`config.mk`:
```
export PLATFORM = asap7
export DESIGN_NAME = any1_bitfield_packer
export DESIGN_NICKNAME = d
export VERILOG_FILES = /design/src/rtl/any1_bitfield_packer.sv
export SDC_FILE = /design/constraint.sdc
export NUM_CORES = 1
export LEC_CHECK = 0
export BUFFER_PORTS_ARGS = -buffer_cell BUFx2_ASAP7_75t_R
export CAP_MARGIN = 20
export CORE_ASPECT_RATIO = 1.5
export CORE_MARGIN = 1
export CORE_UTILIZATION = 35
export CORNER = BC
export DETAILED_ROUTE_END_ITERATION = 6
export PLACE_DENSITY = 0.54
export SYNTH_ARGS = -nofsm -noshare
export SYNTH_HDL_FRONTEND = slang
export SYNTH_SLANG_ARGS = --single-unit
```
`constraint.sdc`:
```
# times in ps, capacitances in fF
create_clock -name clk_i -period 523 [get_ports clk_i]
set_clock_uncertainty 10 [all_clocks]
set_input_delay 52.3 -clock clk_i [delete_from_list [all_inputs] [get_ports clk_i]]
set_output_delay 52.3 -clock clk_i [all_outputs]
set_load 10 [all_outputs]
```
`src/rtl/any1_bitfield_packer.sv`:
```
// any1_bitfield_packer
// Streaming bitfield inserter. The packer takes fields of 1..DWIDTH bits and packs
// them LSB-first into DWIDTH-bit words. A field may straddle a word boundary. A flush
// emits the pending partial word, zero-padded above its valid bits.
// Optional feature: define ANY1_BFPACK_WCNT_EN to enable the word-transfer counter on
// wcnt_o. When the macro is undefined, wcnt_o is tied to zero.
module any1_bitfield_packer #(
    parameter int DWIDTH = 64,
    parameter int WW     = $clog2(DWIDTH)
) (
    input  logic              clk_i,
    input  logic              rst_i,
    input  logic              fld_valid_i,
    output logic              fld_ready_o,
    input  logic [DWIDTH-1:0] fld_dat_i,
    input  logic [WW-1:0]     fld_wid_i,
    input  logic              flush_i,
    output logic              flush_done_o,
    output logic              wrd_valid_o,
    input  logic              wrd_ready_i,
    output logic [DWIDTH-1:0] wrd_dat_o,
    output logic [WW:0]       wrd_bits_o,
    output logic [31:0]       wcnt_o
);

    typedef enum logic {RUN = 1'b0, FLUSH = 1'b1} state_t;

    state_t              state, state_nxt;
    logic [DWIDTH-1:0]   acc;
    logic [WW-1:0]       fill;

    logic                out_free;
    logic                accept;
    logic                xfer;
    logic [WW:0]         w;
    logic [DWIDTH-1:0]   f;
    logic [WW+1:0]       sum;
    logic                full;
    logic [2*DWIDTH-1:0] cmb;

    // Keeps the low 'width' bits. A width of DWIDTH shifts every ones bit out, so the
    // mask becomes all ones.
    function automatic logic [DWIDTH-1:0] field_mask(input logic [WW:0] width);
        return ~({DWIDTH{1'b1}} << width);
    endfunction

    assign out_free = ~wrd_valid_o | wrd_ready_i;
    assign accept   = fld_valid_i & fld_ready_o;
    assign xfer     = wrd_valid_o & wrd_ready_i;
    assign w        = {1'b0, fld_wid_i} + (WW+1)'(1);
    assign f        = fld_dat_i & field_mask(w);
    assign sum      = {2'b00, fill} + {1'b0, w};
    assign full     = (sum >= (WW+2)'(DWIDTH));
    assign cmb      = {{DWIDTH{1'b0}}, acc} | ({{DWIDTH{1'b0}}, f} << fill);

    // State register
    always_ff @(posedge clk_i or posedge rst_i) begin
        if (rst_i) state <= RUN;
        else       state <= state_nxt;
    end

    // Next state: a flush request leaves RUN and completes once the output slot is free
    always_comb begin
        state_nxt = state;
        case (state)
            RUN:     if (flush_i)  state_nxt = FLUSH;
            FLUSH:   if (out_free) state_nxt = RUN;
            default: state_nxt = RUN;
        endcase
    end

    // Field handshake: fields are accepted only in RUN when the output slot can take a word
    always_comb begin
        fld_ready_o = (state == RUN) & out_free;
    end

    // Accumulator and output word register; a load in the same cycle as a transfer wins.
    // DWIDTH is a power of two, so sum[WW-1:0] equals sum-DWIDTH on overflow.
    always_ff @(posedge clk_i or posedge rst_i) begin
        if (rst_i) begin
            acc          <= '0;
            fill         <= '0;
            wrd_valid_o  <= 1'b0;
            wrd_dat_o    <= '0;
            wrd_bits_o   <= '0;
            flush_done_o <= 1'b0;
        end else begin
            flush_done_o <= 1'b0;
            if (xfer) wrd_valid_o <= 1'b0;
            if (state == RUN) begin
                if (accept) begin
                    fill <= sum[WW-1:0];
                    if (full) begin
                        wrd_dat_o   <= cmb[DWIDTH-1:0];
                        wrd_bits_o  <= (WW+1)'(DWIDTH);
                        wrd_valid_o <= 1'b1;
                        acc         <= cmb[2*DWIDTH-1:DWIDTH];
                    end else begin
                        acc <= cmb[DWIDTH-1:0];
                    end
                end
            end else if (out_free) begin
                if (fill != '0) begin
                    wrd_dat_o   <= acc;
                    wrd_bits_o  <= {1'b0, fill};
                    wrd_valid_o <= 1'b1;
                end
                acc          <= '0;
                fill         <= '0;
                flush_done_o <= 1'b1;
            end
        end
    end

`ifdef ANY1_BFPACK_WCNT_EN
    // Words-emitted counter: counts every transfer and wraps naturally at 2^32
    always_ff @(posedge clk_i or posedge rst_i) begin
        if (rst_i)     wcnt_o <= '0;
        else if (xfer) wcnt_o <= wcnt_o + 32'd1;
    end
`else
    assign wcnt_o = 32'd0;
`endif

endmodule

```
======== Yosys cells after proc, flatten, opt, wreduce, memory -nomap -nowiden ========
Index checks and enable logic that the tools add are counted.
word-level totals
  input bits .............................. 75
  flip-flop bits (word level) ............. 144
cells by class
  bitwise logic cells ..................... 9
  reductions and logical operators ........ 5
  order comparisons ....................... 1
  add/subtract/negate cells ............... 2
  equality and inequality tests ........... 2
  shift-type cells ........................ 2
  mux-type cells .......................... 28
operators with widths
  cell                     number
  $mux W64                 9
  $or A64 B128 Y128        1
  $shl A64 B6 Y128         1
  $and A64 B64 Y64         1
  $not A64 Y64             1
  $shl A64 B7 Y64 const A  1
  $mux W7                  5
  $mux W6                  3
  $mux W1                  10
  $add A6 B7 Y8            1
  $ge A8 B7 Y1 const B     1
  $add A6 B1 Y7 const B    1
  $reduce_bool A6 Y1       1
  $ne A2 B1 Y1 const B     2
  $reduce_and A4 Y1        1
  $reduce_bool A2 Y1       2
  $and A1 B1 Y1            3
  $not A1 Y1               2
  $pmux W1 S2              1
  $reduce_and A2 Y1        1
  $or A1 B1 Y1             1

======== Depth between registers and ports, before layout ========
Gate-level depths: netlist (run 1).
  depth in word-level cells ............... 9
  mapped depth ............................ 18
  depth with buffers taken out ............ 14

======== Least setup slack after synthesis (run 1) ========
No wires, ideal clock.
  kind .................................... register to register
  from .................................... register fill[0]
  to ...................................... register wrd_dat_o[15]
  stages on the path, launching flop included .. 18
  path buffers ............................ 5
  clock period less this slack ............ 429.3 ps
  required time ........................... 498.2 ps
  arrival ................................. 404.5 ps
  slack ................................... 93.7 ps
  cell sequence ........................... DFFASRHQNx1 BUFx2 BUFx2 BUFx2 OR2x2 FAx1 INVx1 FAx1 FAx1 INVx1 FAx1 MAJx2 AND2x4 NAND2x1 OA21x2 BUFx2 BUFx3 OA21x2
between the ends
  longest elaborated chain between the ends .. 5
  elaborated cells between the ends (all ways) .. 11
RTL lines
  what                                                   RTL line  text
  from (decl)                                            30        logic [WW-1:0] fill;
  from (signal assigned)                                 92        fill <= sum[WW-1:0];
  branches (longest 5 deep; another with $add A6 B7 Y8)  n/a
  to (signal assigned)                                   94        wrd_dat_o <= cmb[DWIDTH-1:0];
  to (decl)                                              21        output logic [DWIDTH-1:0] wrd_dat_o,
Parallel ways; which one is timed is not known. The select of a mux whose other input is x is not followed.
A chain may end at the register's enable or synchronous reset.

======== Final worst setup path (run 1) ========
  from .................................... register fill[0]
  to ...................................... register wrd_dat_o[57]
The elaborated chain is that of the path after synthesis.

==> key figures, run 1 <==
Global routing
  – Largest net degree at the start of global routing: 86
  – Total GRT Usage: 0.121
  – First-pass GRT wire length: 11100 µm
  – Vias in the first global route: 17056
  – GRT overflow: 0

Routing
  – Wire length on M2: 2750 µm
  – DR WL M3: 4150 µm
  – Pre-antenna DRT Iters: 5
  – DRC Markers: 0
  – Starting DRC count in detailed routing: 684
  – M4 Routed Length: 697 µm
  – Vias per inst: 9.03
  – Total number of vias: 20237
  – Antenna-violating nets left: 0
  – Post-DR wirelength/cell: 3.51 µm
  – Routed wire length: 7870 µm

Power and ir drop
  – Leakage: 136 nW
  – PwrDens: 20700 nW/µm²
  – VDD IR max: 7.00 mV

Timing
  – Fin Setup TNS: 0 ps
  – Final min period: 432 ps
  – Endpoints failing setup: 0
  – RSZ-0062 raised after global routing: false
  – Max Slew Vio Count: 0
  – Period utilization: 0.826
  – Relative slew slack: 0.379
  – Final WS setup: 91.0 ps
  – Final Hold Viols: 0
  – Slew of the pin with the lowest slew margin: 199 ps
  – Fmax: 2.31 GHz

Cells and area
  – Final non-filler cell total: 2242
  – ANT cells: 0
  – Share of cells above drive strength 1: 0.362
  – Fin nets: 2080
  – Syn-to-layout area delta: 9.07%
  – Fill count: 3309

Worst setup path
  – Worst setup path class: reg2reg
  – Worst Setup SP: fill[0]
  – CP startpoint kind: flop
  – Most common cell on crit path: FAx1
  – CP Max Fanout: 40
  – Reg2reg start: fill[0]
  – Max stage delay on crit path: 55 ps
  – Cells along the critical path: OR2x2, FAx1, INVx1, FAx1, FAx1, INVx1, FAx1, MAJx2, AND2x4, NAND2x1, OAI21x1, BUFx6f, OA21x2, OAI21x1
  – Reg2reg end: wrd_dat_o[57]
  – CP max stage cell: DFFASRHQNx1
  – FF-to-FF path depth: 14
  – Critical path's top delay family: adder cells
  – Worst path depth: 14
  – Critical path buffers and inverters: 3
  – Worst Setup End Kind: flop
  – Worst path required time: 558 ps
  – Crit path to: wrd_dat_o[57]
  – Worst EP arrival: 467 ps
  – R2r setup slk: 91 ps

Clock network
  – CTS root buffer: BUFx8
  – H-tree depth: 4
  – Post-CTS sizing: 0
  – Post-CTS Hold Buffers: 3
  – # Post-CTS Setup Buffers: 0
  – Clock Pin Slew Worst Setup and Hold Paths: 11 ps
  – CTS buffer count: 17
  – CTS tree: built
  – Clock Sinks: 144
  – Clock Latency Late Sink: 64 ps
  – Longest Clk Path Bufs: 2

Floorplan
  – Die Ht: 33.1 µm
  – Core box area: 637 µm²
  – Top-Level Pins: 181
  – Initial core utilization: 0.354
  – Die area: 751 µm²
  – Die W: 22.7 µm
  – # rows: 114

Logic synthesis
  – Top_reg_cell synth: DFFASRHQNx1
  – Area contributors post-synth: DFFASRHQNx1 24%, OA21x2 6.8%, OA211x2 6.0%
  – Warning count from the yosys run: 1
  – Async SR Flop Fraction: 1.00
  – Synth Area per Inst: 0.124 µm²
  – Synth top cells by count: 178 x BUFx2, 149 x OA21x2, 148 x INVx1
  – Top cell type's share of synthesized area: 0.242
  – Sequential fraction of the synthesis area: 0.242
  – Count leader, synth: BUFx2
  – Mapped cell area: 225 µm²
  – Cell variety after synth: 48
  – Syn Inst Count: 1822
  – Number of synthesized register bits: 144
  – Top cell type by total area after synthesis: DFFASRHQNx1

Placed design
  – Hpwl dp: 6210 µm
  – Post-Place Setup Slack: 55.4 ps
  – Placed cell count: 2207
  – Routability cong.: 0.663
  – IO buf count: 148

Outcome
  – Status: completed

Worst hold path
  – Tightest Hold Check Type: in2async

Job
  – Max-cap violations: 0
-- metal layers --
| layer | up-vias | share of wire | GRT usage |
|---|---|---|---|
| M1 | 7003 | - | - |
| M2 | 11500 | 0.35 | 0.267 |
| M3 | 1556 | 0.53 | 0.266 |
| M4 | 170 | 0.089 | 0.0209 |
| M5 | 4 | 0.032 | 0.0303 |
| M6 | 4 | 0 | 0.0000841 |
| M7 | - | 0.0014 | 0.00102 |
-- flip-flops by register name, indices dropped and copies added (netlist names) --
name and cells:
wrd_dat_o 64, acc 64, wrd_bits_o 7, state 1, fill 6, flush_done_o 1, wrd_valid_o 1
-- kinds of logic (layout without fill, tap and decap cells) --
kind of cell	Yosys count	after routing	synth area share
fa+ha+maj	5	5	0.00421
compound gates	821	821	0.451
other cells	2	176	0.000389
xor+xnor	6	6	0.00427
simple gates	492	492	0.198
flops	144	144	0.242
buf+inv	352	370	0.0988
-- cell usage in the layout, fill, tap and decap left out, types with 5 or more instances in the layout --
cell type / instances
AND2x2: 112
AND3x1: 81
AND4x1: 32
AND5x1: 8
AO21x1: 147
AO221x1: 64
AO222x2: 6
AO22x1: 31
AO31x2: 13
AO32x1: 58
AOI211x1: 16
AOI21x1: 52
AOI221x1: 14
AOI22x1: 17
BUFx16f: 16
BUFx2: 153
BUFx3: 29
BUFx6f: 9
DFFASRHQNx1: 144
INVx1: 144
INVx4: 5
NAND2x1: 78
NAND3x1: 5
NOR2x1: 38
OA211x2: 115
OA21x2: 149
OA221x2: 12
OA22x2: 13
OA31x2: 24
OA33x2: 5
OAI21x1: 55
OAI22x1: 25
OR2x2: 40
OR3x1: 78
OR4x1: 16
TIEHIx1: 144
TIELOx1: 32
-- through the flow --
stage | hold WS [ps] | cell area, µm² | power, mW | utilization
floorplan | 27.2 | 233 | 3.90 | -
global placement | 28.4 | 238 | 4.49 | 0.375
detailed placement | 29.0 | 238 | 4.50 | 0.375
CTS | 2.77 | 246 | 5.05 | 0.386
global route | 7.54 | 246 | 5.22 | 0.386
finish | 6.13 | 246 | 5.09 | 0.386
-- report_power, final --
group | total, mW | switching [mW] | leakage (nW) | internal [mW]
Combinational | 3.77 | 2.30 | 113 | 1.47
Sequential | 0.771 | 0.134 | 15.7 | 0.637
Clock | 0.544 | 0.205 | 6.69 | 0.339
Total | 5.09 | 2.64 | 136 | 2.45
-- layout make-up --
cell class                 instances  area, µm²  share of cell area
clock buffer                      22       6.04              0.0246
tap                              228       6.65              0.0271
clock inverter                    10      0.919             0.00374
sequential                       144       54.6               0.222
inverter                         149       6.60              0.0269
multi-input combinational       1324        148               0.604
tie                              176       7.70              0.0313
timing repair buffer             189       14.9              0.0605
-- worst min-delay path by stage --
stage	start	endpoint	cells past startpoint
after global placement	acc[59]	acc[59]	1
after floorplan	acc[59]	acc[59]	1
after global routing	rst_i	wrd_dat_o[0]	2
after CTS	rst_i	acc[6]	2
after detailed placement	acc[59]	acc[59]	1
final	rst_i	wrd_dat_o[5]	2
No activity file was read; power rests on OpenSTA's default activity.
==> run 2: changes to the inputs <==
Clock period 523 ps to 430 ps, I/O delays scaled along.
==> run 2 against run 1 <==
  * Global-route usage is 0.099 points higher
  * Design area up 0.86%
  * Non-clock buffer count up 17
  * Routed wire length up 0.51%
  * Critical path type unchanged
  * Die area did not move
  * Cell count up 0.76%
  * Critical endpoint is now acc[20]
==> key figures, run 2 (synthesized netlist as in run 1, its figures left out) <==
Clock network
  – CTS buffer count: 17 (unchanged)
  – H-tree depth: 4 (unchanged)
  – Post-CTS sizing: 0 (unchanged)
  – # Post-CTS Setup Buffers: 0 (unchanged)
  – Post-CTS Hold Buffers: 5 (was 3)
  – Clock Latency Late Sink: 63 ps (was 64 ps)
  – CTS tree: built (unchanged)
  – Longest Clk Path Bufs: 2 (unchanged)
  – Clock Pin Slew Worst Setup and Hold Paths: 12 ps (was 11 ps)
  – Clock Sinks: 144 (unchanged)
  – CTS root buffer: BUFx8 (unchanged)

Timing
  – Max Slew Vio Count: 0 (unchanged)
  – Fmax: 2.37 GHz (was 2.31 GHz)
  – Final min period: 423 ps (was 432 ps)
  – RSZ-0062 raised after global routing: false (unchanged)
  – Fin Setup TNS: 0 ps (unchanged)
  – Final WS setup: 7.39 ps (was 91.0 ps)
  – Hold_ws: 8.61 ps (was 6.13 ps)
  – Endpoints failing setup: 0 (unchanged)
  – Relative slew slack: 0.353 (was 0.379)
  – Slew of the pin with the lowest slew margin: 207 ps (was 199 ps)
  – Final Hold Viols: 0 (unchanged)
  – Period utilization: 0.983 (was 0.826)

Placed design
  – Post-Place Setup Slack: 8.11 ps (was 55.4 ps)
  – IO buf count: 148 (unchanged)
  – Hpwl dp: 6290 µm (was 6210 µm)
  – Routability cong.: 0.654 (was 0.663)

Power and ir drop
  – Logic pwr share: 0.746 (was 0.741)
  – Clock Power Share: 0.104 (was 0.107)
  – Psw: 3.23 mW (was 2.64 mW)
  – Seq pwr share: 0.150 (was 0.152)
  – Internal power: 2.97 mW (was 2.45 mW)
  – Leakage: 137 nW (was 136 nW)
  – Sw frac: 0.521 (was 0.519)
  – PwrDens: 25000 nW/µm² (was 20700 nW/µm²)
  – VDD IR max: 6.45 mV (was 7.00 mV)

Global routing
  – Total GRT Usage: 0.122 (was 0.121)
  – GRT overflow: 0 (unchanged)
  – Largest net degree at the start of global routing: 86 (unchanged)
  – First-pass GRT wire length: 11200 µm (was 11100 µm)
  – Vias in the first global route: 17088 (was 17056)

Worst setup path
  – CP max stage cell: OA211x2 (was DFFASRHQNx1)
  – Reg2reg start: fill[0] (unchanged)
  – Worst Setup SP: fill[0] (unchanged)
  – Critical path's top delay family: compound AO/OA/AOI/OAI gates (was adder cells)
  – Most common cell on crit path: OA211x2 (was FAx1)
  – Worst path depth: 10 (was 14)
  – Reg2reg end: acc[20] (was wrd_dat_o[57])
  – Worst Setup End Kind: flop (unchanged)
  – Worst path required time: 474 ps (was 558 ps)
  – CP Max Fanout: 76 (was 40)
  – R2r setup slk: 7 ps (was 91 ps)
  – Crit path to: acc[20] (was wrd_dat_o[57])
  – Max stage delay on crit path: 71 ps (was 55 ps)
  – CP startpoint kind: flop (unchanged)
  – FF-to-FF path depth: 10 (was 14)
  – Cells along the critical path: BUFx3, BUFx6f, OA211x2, AO32x1, AND2x2, OR4x1, OA211x2, AO21x1, OA211x2, AO221x1 (was OR2x2, FAx1, INVx1, FAx1, FAx1, INVx1, FAx1, MAJx2, AND2x4, NAND2x1, OAI21x1, BUFx6f, OA21x2, OAI21x1)
  – Critical path buffers and inverters: 2 (was 3)
  – Worst EP arrival: 466 ps (was 467 ps)
  – Worst setup path class: reg2reg (unchanged)

Routing
  – Vias per inst: 9.04 (was 9.03)
  – Antenna-violating nets left: 0 (unchanged)
  – DRC Markers: 0 (unchanged)
  – Total number of vias: 20419 (was 20237)
  – Post-DR wirelength/cell: 3.50 µm (was 3.51 µm)
  – Pre-antenna DRT Iters: 4 (was 5)
  – Routed wire length: 7910 µm (was 7870 µm)
  – Starting DRC count in detailed routing: 635 (was 684)

Floorplan
  – Initial core utilization: 0.354 (unchanged)
  – Top-Level Pins: 181 (unchanged)
  – Die W: 22.7 µm (unchanged)
  – Core box area: 637 µm² (unchanged)
  – Die area: 751 µm² (unchanged)
  – Die Ht: 33.1 µm (unchanged)
  – # rows: 114 (unchanged)

Job
  – Max-cap violations: 0 (unchanged)

Cells and area
  – Most common library cell in the layout ignoring fill and taps: BUFx2 (unchanged)
  – Biggest regs: acc: 64 flops, wrd_dat_o: 64 flops, wrd_bits_o: 7 flops (unchanged)
  – ANT cells: 0 (unchanged)
  – Most frequent cells in the layout: 155 x BUFx2, 149 x OA21x2, 147 x AO21x1 (was 153 x BUFx2, 149 x OA21x2, 147 x AO21x1)
  – Fin nets: 2097 (was 2080)
  – Syn-to-layout area delta: 10.0% (was 9.07%)
  – Share of cells above drive strength 1: 0.368 (was 0.362)

Outcome
  – Status: completed (unchanged)

Worst hold path
  – Tightest Hold Check Type: in2reg (was in2async)
[run 2: cell types whose count changed in the layout (fill, tap and decap cells not counted)]
cell,delta
BUFx2,+2
INVx3,+1
CKINVDCx5p33,+1
BUFx3,+7
BUFx8,-2
BUFx12,-1
INVx4,-2
CKINVDCx6p67,+1
BUFx6f,+8
INVx5,+2
[run 2: per-stage QoR]
step                      utilization  cells  area [µm²]  power [mW]
after global routing            0.389   2259         248        6.35
after floorplan                     -   1996         233        4.74
after global placement          0.377   2222         240        5.49
after CTS                       0.389   2259         248        6.15
after detailed placement        0.377   2222         240        5.50
final                           0.389   2259         248        6.20
[run 2: cell type report]
type | instances | area (µm²)
Tie cell | 176 | 7.70
Multi-Input combinational cell | 1324 | 148
Sequential cell | 144 | 54.6
Fill cell | 3337 | 389
Timing Repair Buffer | 206 | 16.8
Tap cell | 228 | 6.65
Clock buffer | 19 | 5.45
Clock inverter | 13 | 1.69
Inverter | 149 | 6.60
[run 2: worst min-delay path by stage]
| stage | from | endpoint | slack, ps | cells past startpoint |
|---|---|---|---|---|
| 5_1_grt | flush_i | state | 6 | 4 |
| 2_1_floorplan | acc[59] | acc[59] | 27 | 1 |
| 3_5_place_dp | acc[59] | acc[59] | 29 | 1 |
| 3_3_place_gp | acc[59] | acc[59] | 29 | 1 |
| 6_report | flush_i | state | 9 | 4 |
| 4_1_cts | wrd_ready_i | fill[0] | 2 | 4 |
[run 2: tightest hold or removal path, cell delays in order]
cell and delay [ps]:
BUFx2 10, BUFx2 12, BUFx2 12, OA21x2 16
[run 2: power groups by stage]
stage	combinational (mW)	sequential [mW]	clock [mW]
after floorplan	3.84	0.908	0
after global placement	4.55	0.940	0
after detailed placement	4.56	0.940	0
after CTS	4.57	0.931	0.649
after global routing	4.75	0.941	0.664
final	4.63	0.929	0.642
[run 2: metal layers]
| layer | global-route usage | vias up | share of wire | routed length [µm] |
|---|---|---|---|---|
| M4 | 0.0241 | 179 | 0.090 | 711 |
| M3 | 0.264 | 1564 | 0.52 | 4130 |
| M7 | 0 | - | 0 | 0 |
| M5 | 0.0370 | 2 | 0.042 | 329 |
| M6 | 0 | 0 | 0 | 0 |
| M1 | - | 7037 | - | - |
| M2 | 0.266 | 11637 | 0.35 | 2740 |
==> run 3: changes to the inputs <==
==> constraint.sdc (replaced) <==
# times in ps, capacitances in fF
create_clock -name clk_i -period 430 [get_ports clk_i]
set_clock_uncertainty 10 [all_clocks]
set_input_delay 64.5 -clock clk_i [delete_from_list [all_inputs] [get_ports clk_i]]
set_output_delay 64.5 -clock clk_i [all_outputs]
set_load 10 [all_outputs]
==> run 3 against run 2 <==
  * Critical path depth up 3
  * Sequential power decreased by 0.4%
  * Routed wire length rose by 0.72%
  * Core utilization grew 0.20 points
  * First-iteration DRC count fell by 1.3%
  * Critical path type unchanged
  * Largest cell class unchanged
==> key figures, run 3 (synthesized netlist as in run 1, its figures left out) <==
Outcome
  – Status: completed (unchanged)

Power and ir drop
  – Internal power: 3.04 mW (was 2.97 mW)
  – Pwr Total: 6.24 mW (was 6.20 mW)
  – Psw: 3.20 mW (was 3.23 mW)
  – Leakage: 139 nW (was 137 nW)
  – Seq pwr share: 0.148 (was 0.150)
  – Clock Power Share: 0.104 (about the same)
  – Sw frac: 0.513 (was 0.521)
  – VDD IR max: 6.72 mV (was 6.45 mV)
  – PwrDens: 25000 nW/µm² (about the same)
  – Logic pwr share: 0.748 (was 0.746)

Placed design
  – Post-Place Setup Slack: 0.322 ps (was 8.11 ps)
  – IO buf count: 148 (unchanged)
  – Placed cell count: 2241 (was 2222)
  – Routability cong.: 0.660 (was 0.654)
  – Hpwl dp: 6380 µm (was 6290 µm)
  – DP Area: 242 µm² (was 240 µm²)

Floorplan
  – Top-Level Pins: 181 (unchanged)
  – Die Ht: 33.1 µm (unchanged)
  – Core box area: 637 µm² (unchanged)
  – Initial core utilization: 0.354 (unchanged)
  – Die W: 22.7 µm (unchanged)
  – Die area: 751 µm² (unchanged)
  – # rows: 114 (unchanged)

Cells and area
  – Fill count: 3343 (was 3337)
  – Biggest regs: acc: 64 flops, wrd_dat_o: 64 flops, wrd_bits_o: 7 flops (unchanged)
  – Share of cells above drive strength 1: 0.373 (was 0.368)
  – Syn-to-layout area delta: 10.6% (was 10.0%)
  – Multi-input gate area: 148 µm² (unchanged)
  – Most common library cell in the layout ignoring fill and taps: BUFx2 (unchanged)
  – Design Area, Final: 249 µm² (was 248 µm²)
  – Fin nets: 2120 (was 2097)
  – Most frequent cells in the layout: 150 x BUFx2, 149 x OA21x2, 147 x AO21x1 (was 155 x BUFx2, 149 x OA21x2, 147 x AO21x1)
  – Final non-filler cell total: 2275 (was 2259)
  – Reg area: 54.6 µm² (unchanged)
  – Post-Route Utilization: 0.391 (was 0.389)
  – ANT cells: 0 (unchanged)

Global routing
  – First-pass GRT wire length: 11200 µm (about the same)
  – Largest net degree at the start of global routing: 86 (unchanged)
  – Total GRT Usage: 0.123 (was 0.122)
  – Vias in the first global route: 17030 (was 17088)
  – GRT overflow: 0 (unchanged)

Clock network
  – CTS buffer count: 25 (was 17)
  – CTS root buffer: BUFx8 (unchanged)
  – Clock Latency Late Sink: 68 ps (was 63 ps)
  – H-tree depth: 4 (unchanged)
  – Post-CTS sizing: 0 (unchanged)
  – Clock Pin Slew Worst Setup and Hold Paths: 14 ps (was 12 ps)
  – Clock Sinks: 144 (unchanged)
  – CTS tree: built (unchanged)
  – Longest Clk Path Bufs: 3 (was 2)

Worst setup path
  – Max stage delay on crit path: 48 ps (was 71 ps)
  – Cells along the critical path: OR2x2, FAx1, INVx1, FAx1, FAx1, INVx1, FAx1, MAJx2, NAND2x1, AND2x2, NAND2x1, OA22x2, OAI21x1 (was BUFx3, BUFx6f, OA211x2, AO32x1, AND2x2, OR4x1, OA211x2, AO21x1, OA211x2, AO221x1)
  – Worst path required time: 469 ps (was 474 ps)
  – CP Max Fanout: 8 (was 76)
  – Most common cell on crit path: FAx1 (was OA211x2)
  – CP startpoint kind: flop (unchanged)
  – CP max stage cell: DFFASRHQNx1 (was OA211x2)
  – Worst Setup End Kind: flop (unchanged)
  – Worst setup path class: reg2reg (unchanged)
  – Worst EP arrival: 443 ps (was 466 ps)

Timing
  – Hold_ws: 11.1 ps (was 8.61 ps)
  – Max Slew Vio Count: 0 (unchanged)
  – Final Hold Viols: 0 (unchanged)
  – Fmax: 2.47 GHz (was 2.37 GHz)
  – Relative slew slack: 0.241 (was 0.353)
  – Final min period: 404 ps (was 423 ps)
  – Fin Setup TNS: 0 ps (unchanged)
  – Final WS setup: 25.9 ps (was 7.39 ps)
  – Slew of the pin with the lowest slew margin: 243 ps (was 207 ps)
  – Period utilization: 0.940 (was 0.983)
  – RSZ-0062 raised after global routing: false (unchanged)
  – Endpoints failing setup: 0 (unchanged)

Routing
  – Post-DR wirelength/cell: 3.50 µm (about the same)
  – Pre-antenna DRT Iters: 4 (unchanged)
  – Antenna-violating nets left: 0 (unchanged)
  – Vias per inst: 8.93 (was 9.04)
  – Starting DRC count in detailed routing: 627 (was 635)
  – Routed wire length: 7960 µm (was 7910 µm)
  – Total number of vias: 20322 (was 20419)
  – DRC Markers: 0 (unchanged)

Job
  – Max-cap violations: 0 (unchanged)

Worst hold path
  – Tightest Hold Check Type: in2async (was in2reg)
run 3: changes by cell type in the layout (fill, tap and decap cells not counted), sizes merged:
cell	change
BUF	+29
CKINVDC	-2
INV	-11
run 3: repair_timing:
action,4_1_cts,5_1_grt
setup buffers,0,0
hold endpoints to repair,1,0
hold buffers,1,0
run 3: worst paths after layout:
path	start	to	slack, ps	depth (start not counted)
worst max-delay path	fill[0]	acc[34]	26	13
worst min-delay path	rst_i	wrd_dat_o[4]	11	2
worst max register to register	fill[0]	acc[34]	26	13
worst min register to register	acc[59]	acc[59]	29	1
max in group asynchronous	rst_i	acc[27]	296	3
min in group clk_i	wrd_ready_i	fill[0]	12	3
run 3: layout make-up:
cell class | instances | area share
clock buffers | 33 | 0.0282
inverters | 149 | 0.0265
multi-input cells | 1324 | 0.595
flip-flops and latches | 144 | 0.219
well taps | 228 | 0.0267
tie cells | 176 | 0.0309
repair buffers | 221 | 0.0731
run 3: critical path, delay by kind of cell (launching register included):
kind	cells	cell delay, ps
fa+ha+maj	5	138
simple gates	4	109
flops	1	48
compound gates	2	38
buf+inv	2	31
run 3: power by group through the flow:
stage / Combinational [mW] / Sequential (mW) / Clock, mW
after floorplan: 3.84 / 0.908 / 0
after global placement: 4.58 / 0.937 / 0
after detailed placement: 4.60 / 0.937 / 0
after CTS: 4.60 / 0.927 / 0.654
after global routing: 4.78 / 0.939 / 0.671
final: 4.66 / 0.925 / 0.649
run 3: metal layers:
layer | GRT usage | wire length [µm] | vias up
M6 | 0 | 5 | 0
M3 | 0.259 | 4050 | 1523
M1 | - | - | 7076
M4 | 0.0247 | 687 | 227
M7 | 0 | 0 | -
M5 | 0.0487 | 465 | 3
M2 | 0.263 | 2760 | 11493
